[src/rtl/logic_gate_pipe.sv]
// logic_gate_pipe: two-stage N-input bitwise gate (AND/OR/XOR/NAND) with valid/ready flow control
module logic_gate_pipe #(
  parameter int WIDTH  = 8,
  parameter int NUM_IN = 2,
  parameter int CNT_W  = 16
) (
  input  logic                    clk,
  input  logic                    rst_n,
  input  logic                    in_valid,
  output logic                    in_ready,
  input  logic [NUM_IN*WIDTH-1:0] in_data,
  input  logic [1:0]              in_op,
  output logic                    out_valid,
  input  logic                    out_ready,
  output logic [WIDTH-1:0]        out_data,
  output logic                    out_all_ones,
  output logic [CNT_W-1:0]        out_count
);
  logic                    s1_valid;
  logic [NUM_IN*WIDTH-1:0] s1_data;
  logic [1:0]              s1_op;
  logic [WIDTH-1:0]        red_and, red_or, red_xor, res;
  logic                    s2_adv, accept;
  assign s2_adv   = s1_valid & (!out_valid | out_ready);
  assign in_ready = !s1_valid | s2_adv;
  assign accept   = in_valid & in_ready;
  // Reduce the held operands and pick the result for the captured op
  always_comb begin
    red_and = s1_data[WIDTH-1:0];
    red_or  = s1_data[WIDTH-1:0];
    red_xor = s1_data[WIDTH-1:0];
    for (int k = 1; k < NUM_IN; k++) begin
      red_and = red_and & s1_data[k*WIDTH +: WIDTH];
      red_or  = red_or  | s1_data[k*WIDTH +: WIDTH];
      red_xor = red_xor ^ s1_data[k*WIDTH +: WIDTH];
    end
    res = s1_op == 2'b00 ? red_and :
          s1_op == 2'b01 ? red_or  :
          s1_op == 2'b10 ? red_xor : ~red_and;
  end
  // Stage 1: capture operands and op on accept, empty when moved on with no refill
  always_ff @(posedge clk or negedge rst_n) begin
    if (!rst_n) begin
      s1_valid <= 1'b0;
      s1_data  <= '0;
      s1_op    <= 2'b00;
    end else begin
      s1_valid <= accept | (s1_valid & !s2_adv);
      if (accept) begin
        s1_data <= in_data;
        s1_op   <= in_op;
      end
    end
  end
  // Stage 2: register result; output holds while stalled
  always_ff @(posedge clk or negedge rst_n) begin
    if (!rst_n) begin
      out_valid    <= 1'b0;
      out_data     <= '0;
      out_all_ones <= 1'b0;
    end else begin
      out_valid <= s2_adv | (out_valid & !out_ready);
      if (s2_adv) begin
        out_data     <= res;
        out_all_ones <= &res;
      end
    end
  end
  // Count results taken downstream; wraps silently
  always_ff @(posedge clk or negedge rst_n) begin
    if (!rst_n) out_count <= '0;
    else if (out_valid & out_ready) out_count <= out_count + CNT_W'(1);
  end
endmodule

[config.mk]
export PLATFORM = ihp-sg13g2
export DESIGN_NAME = logic_gate_pipe
export DESIGN_NICKNAME = d
export VERILOG_FILES = /design/src/rtl/logic_gate_pipe.sv
export SDC_FILE = /design/constraint.sdc
export NUM_CORES = 1
export LEC_CHECK = 0
export ABC_AREA = 1
export BUFFER_PORTS_ARGS = -buffer_cell sg13g2_buf_2
export CAP_MARGIN = 0
export CORE_MARGIN = 20
export CORE_UTILIZATION = 49
export DETAILED_ROUTE_END_ITERATION = 12
export PLACE_DENSITY = 0.71
export SYNTH_ARGS = -nofsm -noshare
export SYNTH_HDL_FRONTEND = slang
export SYNTH_SLANG_ARGS = --single-unit
[constraint.sdc]
create_clock -name clk -period 1.5 [get_ports clk]
set_input_delay 0.225 -clock clk [delete_from_list [all_inputs] [get_ports clk]]
set_output_delay 0.225 -clock clk [all_outputs]
set_load 0.01 [all_outputs]
After elaboration in Yosys (flattened, before gate mapping)
Index checks and enable logic that the tools add are counted.
{"block": "word_totals", "register_bits": 45, "latch_bits": 0, "mem_bits_rw": 0, "mem_bits_ro": 0, "output_inout_bits": 27, "mem_count": 0}
{"block": "classes", "addsub": 1, "n_mul": 0, "div": 0, "n_lt_le_gt_ge": 0, "n_eq_ne": 2, "shifts": 0, "n_mux": 3, "n_bitwise": 13, "n_reduce_logical": 6}
{"op": "$mux W8", "count": 3}
{"op": "$add A16 B1 Y16 const B", "count": 1}
{"op": "$and A8 B8 Y8", "count": 1}
{"op": "$not A8 Y8", "count": 1}
{"op": "$or A8 B8 Y8", "count": 1}
{"op": "$reduce_and A8 Y1", "count": 1}
{"op": "$xor A8 B8 Y8", "count": 1}
{"op": "$and A1 B1 Y1", "count": 5}
{"op": "$logic_not A1 Y1", "count": 4}
{"op": "$or A1 B1 Y1", "count": 4}
{"op": "$eq A2 B1 Y1 const B", "count": 1}
{"op": "$eq A2 B2 Y1 const B", "count": 1}
{"op": "$logic_not A2 Y1", "count": 1}

Longest topological paths before layout
Gate-level depths: netlist of run 1.
{"block": "depth", "ltp_word": 6, "ltp_mapped": 9, "ltp_nobuf": 9}

Worst setup path after synthesis of run 1
OpenSTA, ideal clock, no wires.
{"block": "synth_timing", "path_type": "reg-to-reg", "startpoint": "register out_count[1]", "endpoint": "register out_count[15]", "setup_ns": 0.123, "arrival_time_ns": 1.243, "required_ns": 1.377, "setup_slack_ns": 0.134, "path_stages_with_launch": 9, "path_buffers": 0, "synth_period_minus_slack_ns": 1.366, "cell_sequence": "dfrbpq_1 -> nand2_2 -> nor3_2 -> nand4_1 -> nor3_2 -> nand3_1 -> nor3_2 -> nand3_1 -> xnor2_1"}
{"block": "synth_between", "elab_chain_len": 1}
{"element": "start, declared", "line_no": "17", "source": "output logic [CNT_W-1:0] out_count"}
{"element": "start signal, assigned", "line_no": "72", "source": "else if (out_valid & out_ready) out_count <= out_count + CNT_W'(1);"}
{"element": "$add A16 B1 Y16", "line_no": "72"}
No other way between the ends.
A chain may end at the register's enable or synchronous reset.

Final worst setup path of run 1
Ends and elaborated chain as after synthesis.

==> results of run 1 <==
-- logic make-up (layout without fill, tap and decap cells) --
logic type             count (synthesis)  count (layout)
multiplexers                          25              25
flip-flops                            45              45
XOR/XNOR                              10              10
AO/OA/AOI/OAI                         24              24
buffers and inverters                 22              95
AND/OR/NAND/NOR                       58              58
-- power by group --
part / internal, mW / switching, mW
registers: 1.90 / 0.125
logic: 0.263 / 0.238
clock network: 0.226 / 0.246
-- per-stage QoR --
step           hold slack, ns  instances
6_report               0.1806        257
5_1_grt                0.1610        257
4_1_cts                0.1718        256
3_5_place_dp           0.2744        244
3_3_place_gp           0.2738        244
2_1_floorplan          0.2753        184
-- cells in the final DEF (no fill, tap or decap), drive strengths merged, types with 5 or more instances in the layout --
| master | Yosys | final |
|---|---|---|
| a21oi | 12 | 12 |
| buf | 3 | 73 |
| dfrbpq | 45 | 45 |
| inv | 19 | 22 |
| mux2 | 25 | 25 |
| nand2 | 20 | 20 |
| nand3 | 5 | 5 |
| nand4 | 5 | 5 |
| nor2 | 18 | 18 |
| nor3 | 5 | 5 |
| xnor2 | 8 | 8 |
-- layout make-up --
type	count	area [sq um]	share of cell area
clock inverter	3	16.33	0.003745
timing repair buffer	64	558.8	0.1282
multi-input combinational	117	1339	0.3071
inverter	19	110.7	0.02538
clock buffer	9	130.6	0.02996
sequential	45	2205	0.5056
-- sequential cells by signal (all words and copies together) (netlist names) --
register / count
s1_data: 16
s1_valid: 1
out_all_ones: 1
out_valid: 1
out_data: 8
s1_op: 2
out_count: 16
-- what timing repair did --
| action | 4_1_cts | 5_1_grt |
|---|---|---|
| hold endpoints to repair | 0 | 0 |
| endpoints found under the setup margin | 0 | 1 |
| setup buffers | 0 | 1 |
-- critical path, delay by kind of cell (launching register included) --
kind / cells / cell delay [ns]
xor+xnor: 1 / 0.11
flops: 1 / 0.24
simple gates: 7 / 0.88
-- final timing paths --
path | end | start | slack [ns] | depth (start not counted)
max | out_count[15] | out_count[1] | 0.15 | 8
min | s1_op[1] | in_op[1] | 0.18 | 3
max reg2reg | out_count[15] | out_count[1] | 0.15 | 8
min reg2reg | out_count[15] | out_count[15] | 0.29 | 1
max in group asynchronous | s1_data[2] | rst_n | 0.81 | 3
min in group asynchronous | out_count[1] | rst_n | 0.23 | 1
-- metal layers --
layer	vias to the layer above	part of all wire
Metal1	806	-
Metal2	650	0.53
Metal3	25	0.46
Metal4	0	0.014
Metal5	-	0
==> summary.md, run 1 <==
| Metric | Value |
|---|---|
| Slowest stage cell, crit path | sg13g2_dfrbpq_1 |
| Detail Route Metal4 WL | 88 um |
| Library cell occupying the most area in the post-synthesis netlist | sg13g2_dfrbpq_1 |
| GP Congestion | 0.4996 |
| CTS Hold Buffers Added | 0 |
| Vias per Instance | 5.763 |
| CTS tree | built |
| Signal arrival time at the worst endpoint | 1.46 ns |
| Reported max-cap violation count | 0 |
| Count of routing violations after the opening detailed-route iteration | 82 |
| Number of gates resized after CTS | 0 |
| Wire length per cell after detailed routing | 24.91 um |
| Worst path setup slack after routing | 0.1474 ns |
| Overall overflow remaining after global route | 0 |
| Number of max-fanout violations in the final report | 0 |
| Unrepaired setup endpoints after global routing | false |
| Area post-placement | 4206 sq um |
| Final Critical Period | 1.353 ns |
| DP HPWL | 5137 um |
| Mux contribution to synthesized area | 0.1234 |
| Final Hold Violating Endpoints | 0 |
| Xor/xnor share of the synthesized area | 0.03949 |
| Simple-gate share of the synthesized area | 0.1348 |
| Critical path type | reg2reg |
| Starting density of the core | 0.5116 |
| Floorplan die width | 126.6 um |
| Cells along the critical path | nand2_2 > nor3_2 > nand4_1 > nor3_2 > nand3_1 > nor3_2 > nand3_1 > xnor2_1 |
| Cell repeated most along the worst path | sg13g2_nor3_2 |
| Synth Cell Area | 3676 sq um |
| Maximum number of pins on one net before global-route repair | 9 |
| Wire length of the first global-routing pass | 10220 um |
| Cell at the root of the clock tree | sg13g2_buf_4 |
| Total power consumption of the routed design | 2.995 mW |
| Final count of pins violating max slew | 0 |
| Top cell type's share of synthesized area | 0.5997 |
| Drt first pass iters | 4 |
| Pwr Density | 686.9 nW/um^2 |
| TritonCTS buffer count | 9 |
| Seq cells post-synth | 45 |
| Most frequently used cell type in the post-synthesis netlist | sg13g2_dfrbpq_1 |
| Main combinational cell family by area after synthesis | simple AND/OR/NAND/NOR gates |
| Synthesized area per cell | 19.98 sq um |
| Layout Nets | 278 |
| Clock H-tree levels | 3 |
| Metal3 Use GR | 0.09597 |
| Maximum ir drop on the vdd rail | 9.081 mV |
| Setup total negative slack | 0 ns |
| Crit path largest cell delay | 0.24 ns |
| Post-Layout Inst Area | 4360 sq um |
| Fmax | 0.7393 GHz |
| Share of post-route cells with drive strength above 1 | 0.2646 |
| Clock tree sinks | 45 |
| Endpoint kind of the worst setup timing path | flop |
| Largest fanout on the critical path | 5 |
| Routed length on Metal3 | 2935 um |
| Die Height | 126.6 um |
| Worst-case clock skew | 0.003651 ns |
| Post-synthesis compound-gate area fraction | 0.06660 |
| Antenna Cells | 0 |
| Overall routed net length | 6401 um |
| Total Die Area | 16030 sq um |
| Metal4 track demand over resource | 0 |
| Run status | complete, no violations |
| Max Buffers Root-to-Sink | 2 |
| Metal2 GRT Util | 0.1416 |
| Final setup violation count | 0 |
| Worst min path class | in2reg |
| Slew of the pin with the lowest slew margin | 0.3414 ns |
| Area growth, synth to finish | 18.61% |
| Portion of the post-synthesis area used by sequential elements | 0.5997 |
| Core area | 7185 sq um |
| Setup crit start kind | flop |
| Portion of the clock cycle consumed by the worst path in the final layout | 0.9017 |
| Number of global-route vias before repair | 1605 |
| Dominant cells by area after synthesis | sg13g2_dfrbpq_1 60%, sg13g2_mux2_1 12%, sg13g2_nand2_1 3.6%, sg13g2_nor2_1 3.6%, sg13g2_xnor2_1 3.2% |
| Number of warning messages in the yosys log | 1 |
| Overall fraction of global-route tracks in use | 0.05799 |
| Insertion delay of the later-clocked pin in the worst-skew pair | 0.22 ns |
| Final Util | 0.6068 |
| Total nets after synthesis | 206 |
| Fill cells | 394 |
| Number of library cell types mapped by synthesis | 22 |
| Worst slack after detailed placement | 0.07783 ns |
| Routing layer with the top usage in global route | Metal2 |
| Count of port buffers added during placement | 48 |
| Leakage power of the design | 195.4 nW |
| Tap Count | 0 |
| Post-detailed-route count of antenna-violating nets | 0 |
| Most common library cells after synthesis | 45 x sg13g2_dfrbpq_1, 25 x sg13g2_mux2_1, 18 x sg13g2_nand2_1, 18 x sg13g2_nor2_1, 17 x sg13g2_inv_1 |
| Routed vias | 1481 |
| Required time of the worst setup path | 1.61 ns |
| Worst-case headroom to the max-slew limit | 0.8638 |
| Metal2 wire length | 3377 um |
| Reg clk slew, reported paths | 0.04 ns |
| Num ports | 49 |
| Primary FF master, synth | sg13g2_dfrbpq_1 |
| # DRC | 0 |
| Antenna violations before repair | 0 |
| Gate count after technology mapping | 184 |
| Number of rows in the core area | 22 |
Note: power is estimated with default switching activity, not from simulation.
==> run 2, diff against run 1 <==
--- a/config.mk
+++ b/config.mk
@@ -12,6 +12,7 @@
 export CORE_UTILIZATION = 49
 export DETAILED_ROUTE_END_ITERATION = 12
 export PLACE_DENSITY = 0.71
+export SETUP_SLACK_MARGIN = 0.3
 export SYNTH_ARGS = -nofsm -noshare
 export SYNTH_HDL_FRONTEND = slang
 export SYNTH_SLANG_ARGS = --single-unit
==> run 2 against run 1 <==
Worst hold slack lost 0.0080 ns. Maximum frequency grew 11%. Combinational power grew 12%. Sequential share of layout area shrank 1.8 points. Highest routed layer unchanged.
==> summary.md, run 2 (synthesis results as in run 1) <==
| Metric | Value |
|---|---|
| Slew of the pin with the lowest slew margin | 0.2149 ns |
| Final Critical Period | 1.221 ns |
| Final Hold Violating Endpoints | 0 |
| Largest registers | out_count x16, s1_data x16, out_data x8 |
| Pwr Density | 680.1 nW/um^2 |
| GP Congestion | 0.5055 |
| Worst path setup slack after routing | 0.2794 ns |
| Floorplan die width | 126.6 um |
| Area growth, synth to finish | 23.54% |
| Clock H-tree levels | 3 |
| Worst hold stages | 3 |
| Post-detailed-route count of antenna-violating nets | 0 |
| DP HPWL | 4856 um |
| CTS tree | built |
| Core area | 7185 sq um |
| # DRC | 0 |
| Final cell count without fillers | 277 |
| Count of routing violations after the opening detailed-route iteration | 81 |
| Vias per Instance | 5.433 |
| Routed vias | 1505 |
| Required time of the worst setup path | 1.62 ns |
| Count of port buffers added during placement | 48 |
| Number of max-fanout violations in the final report | 0 |
| Insertion delay of the later-clocked pin in the worst-skew pair | 0.23 ns |
| Unrepaired setup endpoints after global routing | true |
| Number of rows in the core area | 22 |
| Number of global-route vias before repair | 1640 |
| Most common cell after layout, fill and taps aside | sg13g2_buf_2 |
| Fmax | 0.8192 GHz |
| Clock tree sinks | 45 |
| Total Die Area | 16030 sq um |
| Max Buffers Root-to-Sink | 2 |
| CTS Hold Buffers Added | 0 |
| Worst-case clock skew | 0.005184 ns |
| Die Height | 126.6 um |
| Drt first pass iters | 4 |
| Maximum ir drop on the vdd rail | 3.397 mV |
| Run status | complete, no violations |
| Num ports | 49 |
| Endpoint kind of the worst setup timing path | flop |
| Area post-placement | 4217 sq um |
| Setup total negative slack | 0 ns |
| Layout Nets | 294 |
| Portion of the clock cycle consumed by the worst path in the final layout | 0.8138 |
| Antenna Cells | 0 |
| Worst slack after detailed placement | 0.1212 ns |
| FF/Latch Area | 2214 sq um |
| Overall fraction of global-route tracks in use | 0.05709 |
| Overall routed net length | 6338 um |
| Final setup violation count | 0 |
| Overall overflow remaining after global route | 0 |
| TritonCTS buffer count | 9 |
| Final Util | 0.6321 |
| Worst reg2reg path depth | 8 |
| Setup crit start kind | flop |
| Most used cells in the layout excluding fill and tap cells | 51 x sg13g2_buf_2, 40 x sg13g2_dfrbpq_1, 33 x sg13g2_buf_1, 25 x sg13g2_mux2_1 |
| Worst min path class | in2reg |
| Reg clk slew, reported paths | 0.05 ns |
| Inst Count DP | 245 |
| Multi-input combinational cell area | 1364 sq um |
| Reported max-cap violation count | 0 |
| Wire length of the first global-routing pass | 10020 um |
| Fill cells | 371 |
| Tap Count | 0 |
| Wire length per cell after detailed routing | 22.88 um |
| Share of post-route cells with drive strength above 1 | 0.2852 |
| Cell at the root of the clock tree | sg13g2_buf_4 |
| Leakage power of the design | 191.3 nW |
| Maximum number of pins on one net before global-route repair | 9 |
| Largest fanout on the critical path | 3 |
| Signal arrival time at the worst endpoint | 1.34 ns |
| Antenna violations before repair | 0 |
| Worst-case headroom to the max-slew limit | 0.9143 |
| Critical path type | reg2reg |
| Starting density of the core | 0.5116 |
| Final count of pins violating max slew | 0 |
| Post-Layout Inst Area | 4541 sq um |
## run 2: cell types whose count changed in the layout (fill, tap and decap cells not counted)
cell	before	now
sg13g2_nor2_2	0	2
sg13g2_a21oi_1	12	10
sg13g2_dfrbpq_1	45	40
sg13g2_dfrbpq_2	0	5
sg13g2_buf_1	12	33
sg13g2_nor3_2	3	4
sg13g2_inv_2	1	3
sg13g2_inv_1	20	18
sg13g2_nor3_1	2	1
sg13g2_nor2_1	18	16
sg13g2_buf_2	52	51
sg13g2_a21oi_2	0	2
## run 2: worst paths after layout
path	startpoint	end	slack, ns
max in group asynchronous	rst_n	out_data[6]	0.79
min in group asynchronous	rst_n	out_count[6]	0.18
hold / removal	in_op[1]	s1_op[1]	0.17
setup reg to reg	out_count[2]	out_count[15]	0.28
setup / recovery	out_count[2]	out_count[15]	0.28
hold reg to reg	out_count[15]	out_count[15]	0.28
## run 2: layer usage
| metal | share of wire | wire length (um) | GRT usage | up-vias |
|---|---|---|---|---|
| Metal1 | - | - | - | 847 |
| Metal4 | 0.011 | 67 | 0 | 0 |
| Metal3 | 0.45 | 2829 | 0.08904 | 16 |
| Metal2 | 0.54 | 3441 | 0.1466 | 642 |
| Metal5 | 0 | 0 | 0 | - |
## run 2: power breakdown
part | switching [mW] | total, mW | internal (mW)
Clock | 0.263 | 0.520 | 0.256
Sequential | 0.104 | 2.01 | 1.91
Combinational | 0.273 | 0.559 | 0.285
Total | 0.640 | 3.09 | 2.45
## run 2: through the flow
| stage | power, mW | hold WS (ns) |
|---|---|---|
| 2_1_floorplan | 2.312 | 0.2753 |
| 6_report | 3.089 | 0.1727 |
| 3_3_place_gp | 2.539 | 0.2734 |
| 3_5_place_dp | 2.555 | 0.2737 |
| 4_1_cts | 3.097 | 0.1633 |
| 5_1_grt | 3.230 | 0.1532 |
## run 2: worst max-delay path: stages, from the launching register on
cell	delay (ns)
sg13g2_dfrbpq_2	0.19
sg13g2_inv_1	0.04
sg13g2_nor3_2	0.10
sg13g2_nand4_1	0.17
sg13g2_nor3_2	0.13
sg13g2_nand3_1	0.14
sg13g2_nor3_2	0.12
sg13g2_nand3_1	0.11
sg13g2_xnor2_1	0.10
## run 2: timing repair
action | in CTS | in global routing
setup buffers | 11 | 5
endpoints found under the setup margin | 4 | 11
pin swaps | 5 | 9
gates resized for setup | 0 | 9
## run 2: final cells by class
cell class,instances,share of cell area
timing repair buffer,80,0.1482
inverter,19,0.02517
clock buffer,13,0.03516
clock inverter,3,0.003596
multi-input combinational,117,0.3004
sequential,45,0.4874
==> run 3, diff against run 2 <==
--- a/config.mk
+++ b/config.mk
@@ -9,9 +9,9 @@
 export BUFFER_PORTS_ARGS = -buffer_cell sg13g2_buf_2
 export CAP_MARGIN = 0
 export CORE_MARGIN = 20
-export CORE_UTILIZATION = 49
+export CORE_UTILIZATION = 48
 export DETAILED_ROUTE_END_ITERATION = 12
-export PLACE_DENSITY = 0.71
+export PLACE_DENSITY = 0.72
 export SETUP_SLACK_MARGIN = 0.3
 export SYNTH_ARGS = -nofsm -noshare
 export SYNTH_HDL_FRONTEND = slang
==> constraint.sdc (replaced) <==
create_clock -name clk -period 1.1 [get_ports clk]
set_input_delay 0.165 -clock clk [delete_from_list [all_inputs] [get_ports clk]]
set_output_delay 0.165 -clock clk [all_outputs]
set_load 0.01 [all_outputs]
==> run 3 against run 2 <==
The run now ends with negative setup slack unresolved. Sequential cell count unchanged. Global-route usage is 0.17 points lower. Worst hold slack got worse by 0.066 ns. Critical path type unchanged. Largest power group unchanged. Highest routed layer unchanged.
==> summary.md, run 3 (synthesis results as in run 1) <==
| Metric | Value |
|---|---|
| Wire length per cell after detailed routing | 22.11 um |
| Final cell count without fillers | 290 |
| Share of post-route cells with drive strength above 1 | 0.3759 |
| Floorplan die width | 127.5 um |
| Worst slack after detailed placement | -0.1207 ns |
| Failing checks | negative setup slack |
| Share of total power in combinational logic | 0.212 |
| Layout Nets | 308 |
| CTS tree | built |
| Fmax | 0.8341 GHz |
| Overall overflow remaining after global route | 0 |
| Worst-case clock skew | 0.005991 ns |
| Area growth, synth to finish | 32.13% |
| Final setup violation count | 5 |
| Sequential share of power | 0.629 |
| Post-detailed-route count of antenna-violating nets | 0 |
| Wire length of the first global-routing pass | 9964 um |
| Setup total negative slack | -0.3664 ns |
| Maximum ir drop on the vdd rail | 12.90 mV |
| # DRC | 0 |
| Most common cell after layout, fill and taps aside | sg13g2_buf_2 |
| Reported max-cap violation count | 0 |
| Core area | 7225 sq um |
| DP HPWL | 5008 um |
| Tap Count | 0 |
| Reg clk slew, reported paths | 0.04 ns |
| Worst-case headroom to the max-slew limit | 0.9155 |
| Pwr Density | 898.4 nW/um^2 |
| Area post-placement | 4407 sq um |
| Clock share of power | 0.159 |
| Internal power component | 3.462 mW |
| Largest registers | out_count x16, s1_data x16, out_data x8 |
| GP Congestion | 0.5044 |
| Count of port buffers added during placement | 48 |
| Clock H-tree levels | 3 |
| Overall routed net length | 6412 um |
| Worst min path class | in2reg |
| Switching share of power | 0.2066 |
| Count of routing violations after the opening detailed-route iteration | 55 |
| Leakage power of the design | 182.3 nW |
| Number of rows in the core area | 22 |
| Setup crit start kind | flop |
| Critical path type | reg2reg |
| Number of global-route vias before repair | 1632 |
| Post-Layout Inst Area | 4857 sq um |
| Drt first pass iters | 4 |
| Antenna Cells | 0 |
| Final Hold Violating Endpoints | 0 |
| Antenna violations before repair | 0 |
| Most used cells in the layout excluding fill and tap cells | 55 x sg13g2_buf_2, 37 x sg13g2_dfrbpq_1, 33 x sg13g2_buf_1, 25 x sg13g2_mux2_1 |
| Endpoint kind of the worst setup timing path | flop |
| Vias per Instance | 5.272 |
| Final count of pins violating max slew | 0 |
| Cell at the root of the clock tree | sg13g2_buf_4 |
| Clock tree sinks | 45 |
| Maximum number of pins on one net before global-route repair | 9 |
| Portion of the clock cycle consumed by the worst path in the final layout | 1.090 |
| Largest fanout on the critical path | 3 |
| Slew of the pin with the lowest slew margin | 0.2119 ns |
| Final Util | 0.6723 |
| Required time of the worst setup path | 1.20 ns |
| Total Die Area | 16260 sq um |
| Die Height | 127.5 um |
| Net switching power figure | 0.9016 mW |
| Max Buffers Root-to-Sink | 2 |
| Inst Count DP | 261 |
| Run status | complete, but fails checks |
| Overall fraction of global-route tracks in use | 0.05540 |
| Insertion delay of the later-clocked pin in the worst-skew pair | 0.22 ns |
| Starting density of the core | 0.5088 |
| Routed vias | 1529 |
| TritonCTS buffer count | 9 |
| Unrepaired setup endpoints after global routing | true |
| Signal arrival time at the worst endpoint | 1.29 ns |
| Num ports | 49 |
| Number of max-fanout violations in the final report | 0 |
| Final Critical Period | 1.199 ns |
| Worst path setup slack after routing | -0.09897 ns |
[run 3: cell types whose count changed in the layout (fill, tap and decap cells not counted), moves of 3 or more]
cell | previous run | this run
sg13g2_buf_2 | 51 | 55
sg13g2_a21oi_1 | 10 | 6
sg13g2_a21oi_2 | 2 | 6
sg13g2_dfrbpq_1 | 40 | 37
sg13g2_nor2_2 | 2 | 6
sg13g2_nor2_1 | 16 | 12
sg13g2_buf_8 | 0 | 9
sg13g2_dfrbpq_2 | 5 | 8
[run 3: metrics by stage]
step | hold slack (ns) | power (mW)
floorplan | 0.2618 | 3.172
detailed placement | 0.2740 | 3.569
global placement | 0.2737 | 3.549
finish | 0.1071 | 4.363
CTS | 0.1003 | 4.338
global route | 0.09647 | 4.551
[run 3: layer usage]
metal / part of all wire / global-route usage / up-vias / wire length (um)
Metal1: - / - / 873 / -
Metal2: 0.56 / 0.1392 / 644 / 3559
Metal4: 0.0083 / 0 / 0 / 53
Metal5: 0 / 0 / - / 0
Metal3: 0.44 / 0.08863 / 12 / 2800
[run 3: power groups by stage]
stage          Sequential [mW]  Combinational, mW  Clock (mW)
4_1_cts                   2.74              0.887       0.709
3_5_place_dp              2.77              0.803           0
3_3_place_gp              2.75              0.796           0
5_1_grt                   2.77               1.02       0.762
2_1_floorplan             2.81              0.363           0
6_report                  2.74              0.927       0.693
[run 3: final timing paths]
check,start,end,slack [ns],cells after the start
max reg2reg,out_count[1],out_count[12],-0.1,8
min in group asynchronous,rst_n,s1_data[8],0.17,1
max,out_count[1],out_count[12],-0.1,8
min,in_data[0],s1_data[0],0.11,3
min reg2reg,out_count[15],out_count[15],0.29,1
max in group asynchronous,rst_n,out_data[6],0.57,3
[run 3: critical path: stages, from the launching register on]
cell             delay, ns
sg13g2_dfrbpq_2       0.19
sg13g2_nand2_2        0.05
sg13g2_nor3_2         0.08
sg13g2_nand4_1        0.16
sg13g2_nor3_2         0.11
sg13g2_nand3_1        0.14
sg13g2_nor3_2         0.13
sg13g2_buf_1          0.12
sg13g2_xnor2_1        0.09
[run 3: area by class of cell]
type / count / area, sq um
Clock buffer: 12 / 152.4
Clock inverter: 3 / 16.33
Fill cell: 350 / 2368
Inverter: 19 / 125.2
Multi-Input combinational cell: 117 / 1415
Sequential cell: 45 / 2219
Timing Repair Buffer: 94 / 929.0
[run 3: what timing repair did]
action	CTS	global route
endpoints found under the setup margin	43	46
hold buffers	0	0
gates resized for setup	23	11
setup buffers	10	4
pin swaps	9	4
